**src/rtl/mem_port_arbiter_pkg.sv**
```systemverilog
// Shared definitions for the IF/MEM memory-port arbiter: FSM and owner
// encodings, counter width and the default memory latency (also used by
// memory models that sit behind the arbiter).
package mem_port_arbiter_pkg;

  typedef enum logic [1:0] {
    IDLE = 2'd0,
    BUSY = 2'd1,
    DONE = 2'd2
  } arb_state_e;

  typedef enum logic [1:0] {
    OWN_NONE = 2'd0,
    OWN_IF   = 2'd1,
    OWN_MEM  = 2'd2
  } owner_e;

  localparam int MEM_LAT_DEFAULT = 2;
  localparam int CNT_W           = 4;

  // A latency is usable when it is non-zero and fits the down-counter.
  function automatic bit lat_legal(input int lat);
    return (lat >= 1) && (lat <= (2 ** CNT_W) - 1);
  endfunction

endpackage

```
**src/rtl/mem_port_arbiter_if.sv**
```systemverilog
// Bundle of everything the arbiter exchanges with the pipeline and the
// single-port memory. The arbiter uses the slave modport; the pipeline /
// memory side (or a testbench) uses the master modport.
//
// Handshake: a requester raises *_req with a stable address (and store
// data) and keeps it high until the matching *_ready pulse, which lasts
// exactly one cycle and coincides with valid *_rdata. An IF request may
// also be withdrawn by if_flush. mem_en is a single-cycle strobe per
// access; mem_addr / mem_wdata stay stable until the access finishes.
interface mem_port_arbiter_if
  import mem_port_arbiter_pkg::*;
#(
  parameter int ADDR_W = 32,
  parameter int DATA_W = 32
);

  // instruction-fetch side
  logic              if_req;
  logic [ADDR_W-1:0] if_addr;
  logic              if_flush;
  logic              if_ready;
  logic [DATA_W-1:0] if_rdata;

  // data-memory side
  logic              dm_req;
  logic              dm_we;
  logic [ADDR_W-1:0] dm_addr;
  logic [DATA_W-1:0] dm_wdata;
  logic              dm_ready;
  logic [DATA_W-1:0] dm_rdata;

  // memory side
  logic              mem_en;
  logic              mem_we;
  logic [ADDR_W-1:0] mem_addr;
  logic [DATA_W-1:0] mem_wdata;
  logic [DATA_W-1:0] mem_rdata;

  // pipeline control and observability
  logic              stall_if;
  logic              stall_mem;
  logic              busy;
  arb_state_e        dbg_state;

  modport slave (
    input  if_req, if_addr, if_flush,
    output if_ready, if_rdata,
    input  dm_req, dm_we, dm_addr, dm_wdata,
    output dm_ready, dm_rdata,
    output mem_en, mem_we, mem_addr, mem_wdata,
    input  mem_rdata,
    output stall_if, stall_mem, busy, dbg_state
  );

  modport master (
    output if_req, if_addr, if_flush,
    input  if_ready, if_rdata,
    output dm_req, dm_we, dm_addr, dm_wdata,
    input  dm_ready, dm_rdata,
    input  mem_en, mem_we, mem_addr, mem_wdata,
    output mem_rdata,
    input  stall_if, stall_mem, busy, dbg_state
  );

endinterface

```
**src/rtl/mem_port_arbiter_lat_counter.sv**
```systemverilog
// Loadable down-counter that times the fixed memory latency. It saturates
// at zero so an extra enable cycle can never wrap it around.
module lat_counter #(
  parameter int W = 4
) (
  input  logic         clk,
  input  logic         rst,
  input  logic         load,
  input  logic         en,
  input  logic [W-1:0] load_val,
  output logic [W-1:0] count,
  output logic         zero
);

  logic [W-1:0] cnt_q;

  // load has priority over decrement; reset returns to zero
  always_ff @(posedge clk) begin
    if (rst) begin
      cnt_q <= '0;
    end else if (load) begin
      cnt_q <= load_val;
    end else if (en && (cnt_q != '0)) begin
      cnt_q <= cnt_q - 1'b1;
    end
  end

  assign count = cnt_q;
  assign zero  = (cnt_q == '0);

endmodule

```
**src/rtl/mem_port_arbiter.sv**
```systemverilog
// Serialises instruction fetches and data loads/stores onto one
// single-port synchronous memory. Data accesses win ties because they
// belong to the older instruction. Each access runs IDLE -> BUSY (latency
// wait) -> DONE (ready pulse), and the arbiter produces the freeze signals
// that stall the front end or the whole pipeline while a port waits.
module mem_port_arbiter
  import mem_port_arbiter_pkg::*;
#(
  parameter int ADDR_W  = 32,
  parameter int DATA_W  = 32,
  parameter int MEM_LAT = MEM_LAT_DEFAULT
) (
  input  logic                clk,
  input  logic                rst,
  mem_port_arbiter_if.slave   bus
);

  // A zero latency would leave no cycle for mem_en before the capture,
  // and anything above 15 does not fit the counter.
  if (!lat_legal(MEM_LAT)) begin : g_bad_mem_lat
    $error("mem_port_arbiter: MEM_LAT must be in 1..15");
  end

  localparam logic [CNT_W-1:0] LAT_LOAD = CNT_W'(MEM_LAT);

  arb_state_e        state_q, state_nxt;
  owner_e            owner_q;
  logic              cancel_q;
  logic              mem_we_q;
  logic [ADDR_W-1:0] mem_addr_q;
  logic [DATA_W-1:0] mem_wdata_q;
  logic [DATA_W-1:0] if_rdata_q;
  logic [DATA_W-1:0] dm_rdata_q;

  logic              cnt_load;
  logic              cnt_en;
  logic [CNT_W-1:0]  cnt;
  logic              cnt_zero;

  logic              grant_mem;
  logic              grant_if;
  logic              first_busy;
  logic              capture;

  // Grants only happen in IDLE; a fetch that is being flushed is not started.
  assign grant_mem  = (state_q == IDLE) && bus.dm_req;
  assign grant_if   = (state_q == IDLE) && !bus.dm_req && bus.if_req && !bus.if_flush;
  // The counter still holds its load value only in the first BUSY cycle.
  assign first_busy = (state_q == BUSY) && (cnt == LAT_LOAD);
  // Last BUSY cycle: mem_rdata is valid now.
  assign capture    = (state_q == BUSY) && cnt_zero;

  lat_counter #(
    .W (CNT_W)
  ) u_lat_counter (
    .clk      (clk),
    .rst      (rst),
    .load     (cnt_load),
    .en       (cnt_en),
    .load_val (LAT_LOAD),
    .count    (cnt),
    .zero     (cnt_zero)
  );

  // FSM state register
  always_ff @(posedge clk) begin
    if (rst) begin
      state_q <= IDLE;
    end else begin
      state_q <= state_nxt;
    end
  end

  // FSM next-state and counter control
  always_comb begin
    state_nxt = state_q;
    cnt_load  = 1'b0;
    cnt_en    = 1'b0;
    unique case (state_q)
      IDLE: begin
        if (grant_mem || grant_if) begin
          cnt_load  = 1'b1;
          state_nxt = BUSY;
        end
      end
      BUSY: begin
        cnt_en = 1'b1;
        if (cnt_zero) begin
          state_nxt = DONE;
        end
      end
      DONE: begin
        state_nxt = IDLE;
      end
      default: begin
        state_nxt = IDLE;
      end
    endcase
  end

  // Latch the granted request and remember who owns the access
  always_ff @(posedge clk) begin
    if (rst) begin
      owner_q     <= OWN_NONE;
      mem_we_q    <= 1'b0;
      mem_addr_q  <= '0;
      mem_wdata_q <= '0;
    end else if (grant_mem) begin
      owner_q     <= OWN_MEM;
      mem_we_q    <= bus.dm_we;
      mem_addr_q  <= bus.dm_addr;
      mem_wdata_q <= bus.dm_wdata;
    end else if (grant_if) begin
      owner_q     <= OWN_IF;
      mem_we_q    <= 1'b0;
      mem_addr_q  <= bus.if_addr;
      mem_wdata_q <= '0;
    end else if (state_q == DONE) begin
      owner_q     <= OWN_NONE;
    end
  end

  // A flush during a fetch marks the access as cancelled until DONE ends
  always_ff @(posedge clk) begin
    if (rst) begin
      cancel_q <= 1'b0;
    end else if (state_q == DONE) begin
      cancel_q <= 1'b0;
    end else if ((state_q == BUSY) && (owner_q == OWN_IF) && bus.if_flush) begin
      cancel_q <= 1'b1;
    end
  end

  // Capture read data into the owner's register; stores and cancelled
  // fetches leave the registers untouched
  always_ff @(posedge clk) begin
    if (rst) begin
      if_rdata_q <= '0;
      dm_rdata_q <= '0;
    end else if (capture) begin
      if ((owner_q == OWN_MEM) && !mem_we_q) begin
        dm_rdata_q <= bus.mem_rdata;
      end
      if ((owner_q == OWN_IF) && !cancel_q && !bus.if_flush) begin
        if_rdata_q <= bus.mem_rdata;
      end
    end
  end

  // Outputs: memory strobes, ready pulses and pipeline freezes
  always_comb begin
    bus.mem_en    = first_busy;
    bus.mem_we    = first_busy && mem_we_q;
    bus.mem_addr  = mem_addr_q;
    bus.mem_wdata = mem_wdata_q;
    bus.if_ready  = (state_q == DONE) && (owner_q == OWN_IF) && !cancel_q;
    bus.dm_ready  = (state_q == DONE) && (owner_q == OWN_MEM);
    bus.if_rdata  = if_rdata_q;
    bus.dm_rdata  = dm_rdata_q;
    bus.stall_if  = bus.if_req && !bus.if_ready;
    bus.stall_mem = bus.dm_req && !bus.dm_ready;
    bus.busy      = (state_q != IDLE);
    bus.dbg_state = state_q;
  end

endmodule

```
**src/flat_wrapper.sv**
```systemverilog
// flat-port wrapper written by rule: the top's interface ports become plain ports
module mem_port_arbiter_flat import mem_port_arbiter_pkg::*;
#(
  parameter int ADDR_W  = 32,
  parameter int DATA_W  = 32,
  parameter int MEM_LAT = MEM_LAT_DEFAULT
)
  (clk, rst, bus_if_req, bus_if_addr, bus_if_flush, bus_if_ready, bus_if_rdata, bus_dm_req, bus_dm_we, bus_dm_addr, bus_dm_wdata, bus_dm_ready, bus_dm_rdata, bus_mem_en, bus_mem_we, bus_mem_addr, bus_mem_wdata, bus_mem_rdata, bus_stall_if, bus_stall_mem, bus_busy, bus_dbg_state);
  mem_port_arbiter_if #(.ADDR_W(ADDR_W), .DATA_W(DATA_W)) bus_i ();
  input  logic clk;
  input  logic rst;
  input wire logic [$bits(bus_i.if_req)-1:0] bus_if_req;
  input wire logic [$bits(bus_i.if_addr)-1:0] bus_if_addr;
  input wire logic [$bits(bus_i.if_flush)-1:0] bus_if_flush;
  output wire logic [$bits(bus_i.if_ready)-1:0] bus_if_ready;
  output wire logic [$bits(bus_i.if_rdata)-1:0] bus_if_rdata;
  input wire logic [$bits(bus_i.dm_req)-1:0] bus_dm_req;
  input wire logic [$bits(bus_i.dm_we)-1:0] bus_dm_we;
  input wire logic [$bits(bus_i.dm_addr)-1:0] bus_dm_addr;
  input wire logic [$bits(bus_i.dm_wdata)-1:0] bus_dm_wdata;
  output wire logic [$bits(bus_i.dm_ready)-1:0] bus_dm_ready;
  output wire logic [$bits(bus_i.dm_rdata)-1:0] bus_dm_rdata;
  output wire logic [$bits(bus_i.mem_en)-1:0] bus_mem_en;
  output wire logic [$bits(bus_i.mem_we)-1:0] bus_mem_we;
  output wire logic [$bits(bus_i.mem_addr)-1:0] bus_mem_addr;
  output wire logic [$bits(bus_i.mem_wdata)-1:0] bus_mem_wdata;
  input wire logic [$bits(bus_i.mem_rdata)-1:0] bus_mem_rdata;
  output wire logic [$bits(bus_i.stall_if)-1:0] bus_stall_if;
  output wire logic [$bits(bus_i.stall_mem)-1:0] bus_stall_mem;
  output wire logic [$bits(bus_i.busy)-1:0] bus_busy;
  output wire logic [$bits(bus_i.dbg_state)-1:0] bus_dbg_state;
  assign bus_i.if_req = bus_if_req;
  assign bus_i.if_addr = bus_if_addr;
  assign bus_i.if_flush = bus_if_flush;
  assign bus_if_ready = bus_i.if_ready;
  assign bus_if_rdata = bus_i.if_rdata;
  assign bus_i.dm_req = bus_dm_req;
  assign bus_i.dm_we = bus_dm_we;
  assign bus_i.dm_addr = bus_dm_addr;
  assign bus_i.dm_wdata = bus_dm_wdata;
  assign bus_dm_ready = bus_i.dm_ready;
  assign bus_dm_rdata = bus_i.dm_rdata;
  assign bus_mem_en = bus_i.mem_en;
  assign bus_mem_we = bus_i.mem_we;
  assign bus_mem_addr = bus_i.mem_addr;
  assign bus_mem_wdata = bus_i.mem_wdata;
  assign bus_i.mem_rdata = bus_mem_rdata;
  assign bus_stall_if = bus_i.stall_if;
  assign bus_stall_mem = bus_i.stall_mem;
  assign bus_busy = bus_i.busy;
  assign bus_dbg_state = bus_i.dbg_state;
  mem_port_arbiter #(.ADDR_W(ADDR_W), .DATA_W(DATA_W), .MEM_LAT(MEM_LAT)) u_core (.clk(clk), .rst(rst), .bus(bus_i));
endmodule
```
**config.mk**
```make
export PLATFORM = ihp-sg13g2
export DESIGN_NAME = mem_port_arbiter_flat
export DESIGN_NICKNAME = d
export VERILOG_FILES = /design/src/rtl/mem_port_arbiter_pkg.sv /design/src/rtl/mem_port_arbiter_if.sv /design/src/rtl/mem_port_arbiter_lat_counter.sv /design/src/rtl/mem_port_arbiter.sv /design/src/flat_wrapper.sv
export SDC_FILE = /design/constraint.sdc
export NUM_CORES = 1
export LEC_CHECK = 0
export BUFFER_PORTS_ARGS = -buffer_cell sg13g2_buf_2
export CORE_AREA = 24 24 262 194
export DETAILED_ROUTE_END_ITERATION = 10
export DIE_AREA = 0 0 286 218
export GPL_TIMING_DRIVEN = 0
export SLEW_MARGIN = 15
export SYNTH_ARGS = -nofsm -noshare
export SYNTH_HDL_FRONTEND = slang
export SYNTH_SLANG_ARGS = --single-unit
```
**constraint.sdc**
```tcl
create_clock -name clk -period 3.5 [get_ports clk]
set_input_delay 0.7 -clock clk [delete_from_list [all_inputs] [get_ports clk]]
set_output_delay 0.7 -clock clk [all_outputs]
set_load 0.01 [all_outputs]
```
# Yosys cells after proc, flatten, opt, wreduce, memory -nomap -nowiden
# Index checks and enable logic that the tools add are counted.
[word_totals]
ff_bits = 138
inputBits = 134
output_inout_bits = 137
wordCells = 75
[classes]
n_addsub = 1
n_eq_ne = 7
mux = 17
n_reduce_logical = 39
[ops]
columns = ["op", "n"]
rows = [
  ["two-way mux 32 bit", 4],
  ["logical AND 1 bit", 18],
  ["two-way mux 2 bit", 7],
  ["nonzero test 2 bit", 4],
  ["logical NOT 1 bit", 6],
  ["AND reduction 2 bit", 3],
  ["OR reduction 2 bit", 3],
  ["two-way mux 1 bit", 5],
  ["equality test 2 x 1 -> 1 bit (second input constant)", 2],
  ["equality test 2 bit (second input constant)", 2],
  ["equality test 4 x 2 -> 1 bit (second input constant)", 1],
  ["logical NOT 4 bit", 1],
  ["case mux 2 bit (2 select lines)", 1],
  ["nonzero test 4 bit", 1],
  ["subtractor 4 x 1 -> 4 bit (second input constant)", 1],
  ["nonzero test 3 bit", 1],
  ["logical NOT 2 bit", 1],
  ["inequality test 2 x 1 -> 1 bit (second input constant)", 1],
  ["inequality test 2 bit (second input constant)", 1],
  ["logical OR 1 bit", 1],
]

# Logic depth before layout (Yosys ltp)
# Gate-level depths: netlist of the first run.
[depth]
depth_word = 8
ltp_mapped = 9
depth_no_buf = 5

# By module
# From an unflattened synthesis of the first run, not the netlist that was laid out.
[unflattened]
hier_cells = 676
hier_area_um2 = 12100.2
[modules_own_cells]
columns = ["mod", "n_inst", "cells_per_inst", "area_each_um2", "seq_area_each_um2"]
rows = [
  ["mem_port_arbiter", 1, 647, 11653.9, 6564.5],
  ["lat_counter", 1, 29, 446.3, 196.0],
]

# Worst setup path after synthesis of the first run
# Ideal clock, no wire load.
[synth_path]
path_type = "input-to-output"
from = "in bus_dm_req"
to = "out bus_stall_mem"
arrival_ps = 1002
required_time_ps = 2800
path_slack_ps = 1798
stages = 3
path_buffers = 1
cell_sequence = "buf_1 inv_1 nor2_1"
[synth_between]
elab_chain_len = 1
[synth_rtl]
columns = ["element", "line", "source"]
rows = [
  ["start, declared", "flat_wrapper.sv:17", "input wire logic [$bits(bus_i.dm_req)-1:0] bus_dm_req;"],
  ["logical AND 1 bit", "mem_port_arbiter.sv:161", "bus.stall_mem = bus.dm_req && !bus.dm_ready;"],
  ["end, declared", "flat_wrapper.sv:29", "output wire logic [$bits(bus_i.stall_mem)-1:0] bus_stall_mem;"],
]
# Every way passes these cells.

# Worst setup path after layout of the first run
[layout_path]
from = "reg u_core.state_q[0], in the netlist u_core.bus.dbg_state[0]"
to = "out bus_mem_we"
[layout_between]
elab_chain_len = 3
[layout_rtl]
columns = ["element", "line", "source"]
rows = [
  ["start, declared", "mem_port_arbiter.sv:26", "arb_state_e state_q, state_nxt;"],
  ["start signal, assigned", "mem_port_arbiter.sv:70", "state_q <= state_nxt;"],
  ["equality test 2 x 1 -> 1 bit", "mem_port_arbiter.sv:49", "assign first_busy = (state_q == BUSY) && (cnt == LAT_LOAD);"],
  ["logical AND 1 bit", "mem_port_arbiter.sv:49", ""],
  ["logical AND 1 bit", "mem_port_arbiter.sv:153", "bus.mem_we = first_busy && mem_we_q;"],
  ["end, declared", "flat_wrapper.sv:24", "output wire logic [$bits(bus_i.mem_we)-1:0] bus_mem_we;"],
]
# Every way passes these cells.

==> results of run 1 <==
[metrics by stage]
stage          setup WS (ns)   util
6_report                1.30  0.433
5_1_grt                 1.14  0.433
4_1_cts                 1.22  0.433
3_5_place_dp            1.40  0.394
3_3_place_gp            1.63  0.385
2_1_floorplan           1.80      -
[per-layer routing]
layer	share of wire	up-vias
Metal1	-	3206
Metal4	0.0046	0
Metal2	0.48	2633
Metal3	0.51	44
Metal5	0	-
[kinds of logic after synthesis]
logic type | synth area share
and+or+nand+nor | 0.163
AOI/OAI and AO/OA | 0.123
DFF | 0.574
buffers and inverters | 0.0886
muxes | 0.0493
xor gates and xnor gates | 0.00123
other | 0.000616
[power by group]
part / internal (uW) / switching (uW)
Clock: 1360 / 588
Sequential: 2250 / 28.0
Combinational: 174 / 231
[layout make-up]
cell class,count,area [um^2]
clock buffers,49,1500
tie cells,138,1000
clock inverters,10,54.4
repair buffers,316,2780
inverters,71,386
flip-flops and latches,138,6760
plain buffers,55,657
multi-input cells,401,3970
fillers,2459,22400
[cell usage after synthesis, types with 6 or more instances]
cell / n
nand2_1: 100
nand3_1: 32
nor2b_1: 69
dfrbpq_1: 138
o21ai_1: 36
inv_1: 71
buf_2: 18
buf_1: 28
nand2b_1: 6
a21oi_1: 70
mux2_1: 32
a221oi_1: 32
[final timing paths]
kind,from,endpoint,slack [ns]
min reg2reg,u_core.bus.mem_wdata[21]$_SDFFE_PP0P_,u_core.bus.mem_wdata[21]$_SDFFE_PP0P_,0.29
min,u_core.bus.mem_wdata[21]$_SDFFE_PP0P_,u_core.bus.mem_wdata[21]$_SDFFE_PP0P_,0.29
max,u_core.bus.dbg_state[0]$_SDFFE_PP0P_,bus_mem_we,1.30
max reg2reg,u_core.bus.dbg_state[1]$_SDFFE_PP0P_,u_core.bus.mem_addr[23]$_SDFFE_PP0P_,1.92
[sequential cells by signal, indices dropped and copies added, names as in the netlist]
name and cells:
u_core.bus.dm_rdata 32, u_core.bus.if_rdata 32, u_core.bus.mem_addr 32, u_core.bus.mem_wdata 32, u_core.u_lat_counter.count 4, u_core.bus.dbg_state 2
u_core.owner_q 2, u_core.cancel_q 1, u_core.mem_we_q 1
[worst max-delay path: cells and delay by family (launching register included)]
family / cells / cell delay [ns]
buf+inv: 1 / 0.09
flops: 1 / 0.25
simple gates: 4 / 0.80
[layout by cell type (no fill, tap or decap), types with 36 or more instances in the layout]
| master | instances |
|---|---|
| dfrbpq_1 | 138 |
| o21ai_1 | 36 |
| buf_2 | 286 |
| inv_1 | 81 |
| nor2b_1 | 69 |
| tiehi | 138 |
| nand2_1 | 100 |
| buf_1 | 76 |
| buf_8 | 37 |
| a21oi_1 | 70 |
==> flow_summary.ini, run 1 <==
[outcome]
status = finished, violations left
violations = fanout limit

[logic_synthesis]
ys_warn_count = 1
synth.avg_cell_area_um2 = 17.7
synthFlopType = dfrbpq_1
synth-seq-area-share = 0.574
synth-seq-cells = 138
synthTopCellsByArea = dfrbpq_1 (57%), nand2_1 (6.2%), a21oi_1 (5.4%), nor2b_1 (5.3%), mux2_1 (4.9%)
syn_area_mm2 = 0.0118
synth_top_area_cell = dfrbpq_1
syn_inst = 666
synth.distinct_cells = 29
synth_top_cell_area_share = 0.574

[min_path]
hp-class = flop to flop
min_path_cells = 2

[routing]
ant_nets = 0
wl_per_cell_um = 29.0
via_count = 5883
wl_metal4_um = 156
drcViolationCount = 0
metal2_length_mm = 16.5
drt_wl_total_mm = 34.2
via_per_inst = 4.99
drtPass1Iterations = 4
metal3_length_mm = 17.5
drt-initial-drc-count = 212

[floorplanning]
initial_utilization = 0.298
core_area_mm2 = 0.0395
die_w_um = 286
fp.dieH_um = 218
rows = 44
io_pins = 271
dieArea_mm2 = 0.0623
tap_cells = 0

[clock_network]
cts_setup_buffers = 0
cts.sinks = 138
clkSlewWorstSetupHoldPaths_ns = 0.03
h-tree-depth = 5
cts-root-buf = buf_8
insertion_delay_ns = 0.36
cts_tree = done
cts_buffers = 49
hold_buffers = 0
cts_resized = 0
max-clock-path-buffers = 3

[global_route]
grtUsagemetal2 = 0.151
grt_pass1_vias = 6538
grt_pass1_wl_mm = 49.1
busiest_layer = Metal2
grt_usage = 0.0704
grt_max_degree = 17
antenna_found_initial = 0
gr-usage-metal3 = 0.132
overflow = 0
grt_util_metal4 = 0

[power]
vdd_drop_max_mv = 4.50
power.density_mw_per_mm2 = 271
p_leak_uw = 1.50
total_power_uw = 4630

[sta]
skew_ns = 0.00520
tns_ns = 0
rsz0062_at_grt = false
tightest_slew_ns = 0.288
whs_ns = 0.293
setup_viol = 0
hold_viol_final = 0
slew_headroom = 0.885
fin_crit_ns = 2.20
maxSlewViolCount = 0
drv_fanout = 1
fmax_mhz = 455
fin_crit_sh = 0.628

[cells_and_area]
final_layout_size_suffix_gt1_frac = 0.295
antenna_cells = 0
fin_cells = 1178
nets = 1304
syn_to_final_growth_pct = 45.3
design_area_mm2 = 0.0171

[critical_path]
required_ns = 2.80
cp_slowest_cell = dfrbpq_1
cp-start-kind = flop
crit_path_max_incr_delay_ns = 0.25
cp-end-kind = output port
arrival_ns = 1.50
reg2regPathDepth = 11
path_class = flop to output port
path_max_fanout = 7
path_cells = nor2b_2, nand2b_1, nor4_1, and2_1, buf_2

[place]
dpl_cell_area_mm2 = 0.0156
place_congestion = 0.644
dp_hpwl_mm = 28.5
io_buffers = 268
dpl.cell_count = 1119

[flow_run]
cap_violations = 0
(Power assumes the default switching activity.)
==> inputs of run 2 (changes only) <==
Settings changed: ABC_AREA from default to 1, CORE_AREA 24 24 262 194 to 24 24 271 201, DIE_AREA 0 0 286 218 to 0 0 295 225.
Clock period 3.5 ns to 1.9 ns, I/O delays scaled along.
==> run 2 against run 1 <==
Net effect: the flow still finishes with violations (fanout limit); global-route usage rose by 0.076 points; first-iteration DRC count shrank 5.2%; final area up 5.6%; synthesized area grew 7.8%; sequential power increased by 86%; utilization decreased by 1.2 points; die area grew 6.5%; critical path type unchanged; critical endpoint is now bus_stall_mem.
==> flow_summary.ini, run 2 <==
[logic_synthesis]
synth-seq-cells = 138
syn_area_mm2 = 0.0127
yosys-top-cells-count = nand2_1 (139), dfrbpq_1 (138), inv_1 (107), nor2_1 (107), o21ai_1 (98)
synthFlopType = dfrbpq_1
ys_warn_count = 1
syn_inst = 838
synthTopCellsByArea = dfrbpq_1 (53%), nand2_1 (7.9%), o21ai_1 (7.0%), nor2_1 (6.1%), nand3_1 (4.7%)
synth_most_common_cell = nand2_1
synth_top_area_cell = dfrbpq_1
synth.distinct_cells = 24
synth-seq-area-share = 0.533
synth.avg_cell_area_um2 = 15.1
synth_top_cell_area_share = 0.533

[critical_path]
arrival_ns = 1.26
path_cells = inv_1, nor4_1, nor2_1, buf_2
critical_path_buf_inv_count = 2
required_ns = 1.52
path_max_fanout = 4
cp-end-kind = output port
cp_slowest_cell = nor4_1
cp_top_family = simple AND/OR/NAND/NOR gates
crit_path_max_incr_delay_ns = 0.37
path_class = flop to output port
cp-start-kind = flop

[clock_network]
max-clock-path-buffers = 3
cts_resized = 0
hold_buffers = 0
h-tree-depth = 5
clkSlewWorstSetupHoldPaths_ns = 0.03
cts-root-buf = buf_8
cts.sinks = 138
cts_buffers = 49
cts_setup_buffers = 0
insertion_delay_ns = 0.37
cts_tree = done

[outcome]
status = finished, violations left
violations = fanout limit

[floorplanning]
tap_cells = 0
io_pins = 271
dieArea_mm2 = 0.0664
die_w_um = 295
core_area_mm2 = 0.0429
fp.dieH_um = 225
rows = 46
initial_utilization = 0.296

[power]
power.density_mw_per_mm2 = 484
p_leak_uw = 1.65
vdd_drop_max_mv = 6.81
power.clock.fraction = 0.414
comb_power_share = 0.103
p_sw_frac = 0.194
p_switching_uw = 1690
power.share.sequential = 0.484
p_int_uw = 7050

[sta]
tns_ns = 0
whs_ns = 0.172
fin_crit_ns = 1.64
fmax_mhz = 611
slew_headroom = 0.834
setup_viol = 0
rsz0062_at_grt = false
tightest_slew_ns = 0.415
fin_crit_sh = 0.861
maxSlewViolCount = 0
hold_viol_final = 0
drv_fanout = 1
skew_ns = 0.00694

[cells_and_area]
layout_commonest_cell = buf_2
nets = 1482
final_layout_size_suffix_gt1_frac = 0.321
multiInputGateArea_mm2 = 0.00465
final_cell_mix = buf_2 (303), nand2_1 (139), dfrbpq_1 (138), tiehi (138), inv_1 (117)
fillCellCount = 2730
antenna_cells = 0
seq_area_mm2 = 0.00676
syn_to_final_growth_pct = 42.4

[routing]
drtPass1Iterations = 4
drcViolationCount = 0
via_count = 6580
via_per_inst = 4.85
wl_per_cell_um = 26.6
wl_metal4_um = 488
metal3_length_mm = 17.0
drt_wl_total_mm = 36.1
drt-initial-drc-count = 201
metal2_length_mm = 18.6
ant_nets = 0

[global_route]
overflow = 0
grt_pass1_vias = 7142
antenna_found_initial = 0
grt_max_degree = 17
grt_usage = 0.0712
grt_pass1_wl_mm = 52.7

[place]
place_congestion = 0.578
io_buffers = 269
dp_hpwl_mm = 30.1

[flow_run]
cap_violations = 0

[min_path]
hp-class = input pin to flop
==> run 2: changes by cell type after synthesis, sizes merged, moves of 3 or more <==
cell / delta
a21oi: -31
nand2b: +27
nor2b: -37
nand3: +34
a221oi: -32
o21ai: +62
nand2: +40
mux2: -32
nor2: +106
inv: +40
buf: +3
==> run 2: worst min-delay path: cells and delay by family <==
family / cells / cell delay, ns
compound gates: 1 / 0.04
buf+inv: 1 / 0.06
simple gates: 1 / 0.04
==> run 2: power by group through the flow <==
stage	clock, uW	sequential [uW]	combinational, uW
2_1_floorplan	0	4280	439
3_3_place_gp	0	4260	842
3_5_place_dp	0	4260	902
4_1_cts	3670	4230	905
5_1_grt	3810	4240	1010
6_report	3610	4230	897
==> run 2: area by class of cell <==
| cell class | count | area share |
|---|---|---|
| inverter | 111 | 0.0340 |
| timing repair buffer | 322 | 0.156 |
| buffer | 58 | 0.0364 |
| clock buffer | 49 | 0.0832 |
| sequential | 138 | 0.374 |
| multi-input combinational | 530 | 0.258 |
| tie | 138 | 0.0554 |
| clock inverter | 10 | 0.00301 |
==> run 2: kinds of logic after synthesis <==
family,Yosys count,share of synthesized area
simple gates,392,0.268
compound gates,137,0.0979
xor+xnor,1,0.00114
flops,138,0.533
buf+inv,169,0.100
other cells,1,0.000572
==> run 2: through the flow <==
stage | worst slack (ns) | std cells | cell area [um^2] | total power [uW] | utilization
after global routing | 0.0831 | 1356 | 18100 | 9060 | 0.421
after floorplan | 0.843 | 975 | 13700 | 4720 | -
after CTS | 0.239 | 1356 | 18100 | 8810 | 0.421
after global placement | 0.548 | 1244 | 16100 | 5100 | 0.376
final | 0.264 | 1356 | 18100 | 8740 | 0.421
after detailed placement | 0.192 | 1297 | 16500 | 5160 | 0.385
==> run 2: final timing paths <==
path / startpoint / slack [ns] / to / cells after the start
worst max-delay path: u_core.bus.dbg_state[1]$_SDFFE_PP0P_ / 0.26 / bus_stall_mem / 4
worst min-delay path: bus_dm_we / 0.17 / u_core.mem_we_q$_SDFFE_PP0P_ / 3
worst max register to register: u_core.bus.dbg_state[0]$_SDFFE_PP0P_ / 0.27 / u_core.bus.dm_rdata[11]$_SDFFE_PP0P_ / 11
worst min register to register: u_core.bus.dm_rdata[17]$_SDFFE_PP0P_ / 0.28 / u_core.bus.dm_rdata[17]$_SDFFE_PP0P_ / 2
==> run 2: layer usage <==
layer,vias to the layer above,GRT usage,part of all wire
Metal1,3617,-,-
Metal2,2895,0.165,0.52
Metal3,68,0.124,0.47
Metal4,0,0,0.014
Metal5,-,0,0
==> inputs of run 3 (changes only) <==
Settings changed: CORE_AREA 24 24 271 201 to 24 24 222 166, CTS_BUF_LIST from default to sg13g2_buf_4, DIE_AREA 0 0 295 225 to 0 0 246 190, PLACE_DENSITY from default to 0.78.
==> run 3 against run 2 <==
Net effect: the run still ends with fanout limit unresolved; global-route usage rose by 2.3 points; maximum frequency rose by 6.0%; via count rose by 0.61%; sequential power barely moved; critical path depth rose by 7; largest power group unchanged; highest routed layer is now Metal5.
==> flow_summary.ini, run 3 (synthesized netlist as in run 2, its figures left out) <==
[power]
power.density_mw_per_mm2 = 397
vdd_drop_max_mv = 5.83
p_leak_uw = 0.691

[sta]
slew_headroom = 0.878
skew_ns = 0.0117
whs_ns = 0.164
tightest_slew_ns = 0.306
tns_ns = 0
hold_viol_final = 0
drv_fanout = 1
maxSlewViolCount = 0
fmax_mhz = 648
rsz0062_at_grt = false
fin_crit_ns = 1.54
fin_crit_sh = 0.812
setup_viol = 0

[floorplanning]
io_pins = 271
fp.dieH_um = 190
tap_cells = 0
dieArea_mm2 = 0.0467
initial_utilization = 0.472
core_area_mm2 = 0.0269
die_w_um = 246
rows = 36

[global_route]
grt_pass1_vias = 7011
grt_usage = 0.0942
grt_pass1_wl_mm = 50.2
antenna_found_initial = 0
overflow = 0
grt_max_degree = 17

[place]
io_buffers = 269
dp_hpwl_mm = 28.7
place_congestion = 0.585

[clock_network]
cts_setup_buffers = 0
cts_resized = 0
max-clock-path-buffers = 3
cts.sinks = 138
insertion_delay_ns = 0.38
cts-root-buf = buf_4
hold_buffers = 0
h-tree-depth = 5
cts_buffers = 49
clkSlewWorstSetupHoldPaths_ns = 0.04
cts_tree = done

[critical_path]
cp_common_cell = buf_8
cp_slowest_cell = dfrbpq_1
critical_path_buf_inv_count = 7
cp-start-kind = flop
path_class = flop to flop
path_cells = inv_2, nor2_2, inv_2, nor2_2, buf_8, buf_8, buf_1, buf_8, buf_1, a21oi_1, nor2_1
cp_top_family = buffers and inverters
arrival_ns = 1.79
crit_path_max_incr_delay_ns = 0.25
cp-end-kind = flop
required_ns = 2.15
path_max_fanout = 8

[routing]
via_per_inst = 4.88
via_count = 6620
metal3_length_mm = 16.0
drcViolationCount = 0
drtPass1Iterations = 4
wl_per_cell_um = 25.2
ant_nets = 0
drt-initial-drc-count = 283
metal2_length_mm = 17.8
drt_wl_total_mm = 34.2
wl_metal4_um = 320

[cells_and_area]
syn_to_final_growth_pct = 36.1
layout_commonest_cell = buf_2
final_cell_mix = buf_2 (303), nand2_1 (139), dfrbpq_1 (138), tiehi (138), inv_1 (117)
nets = 1482
final_layout_size_suffix_gt1_frac = 0.321
antenna_cells = 0

[min_path]
hp-class = input pin to flop

[flow_run]
cap_violations = 0

[outcome]
status = finished, violations left
violations = fanout limit
## run 3: cell types whose count changed in the layout (fill, tap and decap cells not counted)
cell    change
buf_16     -16
buf_4      +49
buf_8      -33
## run 3: stage by stage
step	worst slack [ns]	total power, uW	cell area (um^2)	util	std cells
after global placement	0.578	5080	16100	0.599	1244
after CTS	0.334	6880	17300	0.642	1356
after floorplan	0.843	4720	13700	-	975
after detailed placement	0.264	5140	16500	0.614	1297
final	0.357	6860	17300	0.642	1356
after global routing	0.193	7140	17300	0.642	1356
## run 3: area by class of cell
cell class	instances	area, um^2
clock inverters	10	54.4
clock buffers	49	711
flip-flops and latches	138	6760
tie cells	138	1000
inverters	111	615
plain buffers	58	659
fillers	1453	9630
repair buffers	322	2830
multi-input cells	530	4650
## run 3: metal layers
metal,global-route usage,part of all wire,vias up
Metal1,-,-,3599
Metal5,0,0.00094,-
Metal3,0.161,0.47,63
Metal2,0.222,0.52,2953
Metal4,0,0.0094,5
## run 3: worst paths after layout
| check | startpoint | end | slack, ns | cells past startpoint |
|---|---|---|---|---|
| max reg2reg | u_core.bus.dbg_state[0]$_SDFFE_PP0P_ | u_core.bus.dm_rdata[30]$_SDFFE_PP0P_ | 0.36 | 11 |
| max | u_core.bus.dbg_state[0]$_SDFFE_PP0P_ | u_core.bus.dm_rdata[30]$_SDFFE_PP0P_ | 0.36 | 11 |
| min reg2reg | u_core.bus.dm_rdata[19]$_SDFFE_PP0P_ | u_core.bus.dm_rdata[19]$_SDFFE_PP0P_ | 0.29 | 2 |
| min | bus_dm_wdata[7] | u_core.bus.mem_wdata[7]$_SDFFE_PP0P_ | 0.16 | 3 |
## run 3: worst min-delay path, delay by kind of cell
family	cells	cell delay (ns)
AO/OA/AOI/OAI	1	0.04
AND/OR/NAND/NOR	1	0.04
buffers and inverters	1	0.06
## run 3: power breakdown
group | switching (uW) | internal [uW]
sequential | 64.1 | 4150
clock | 794 | 956
combinational | 519 | 368
total | 1380 | 5480
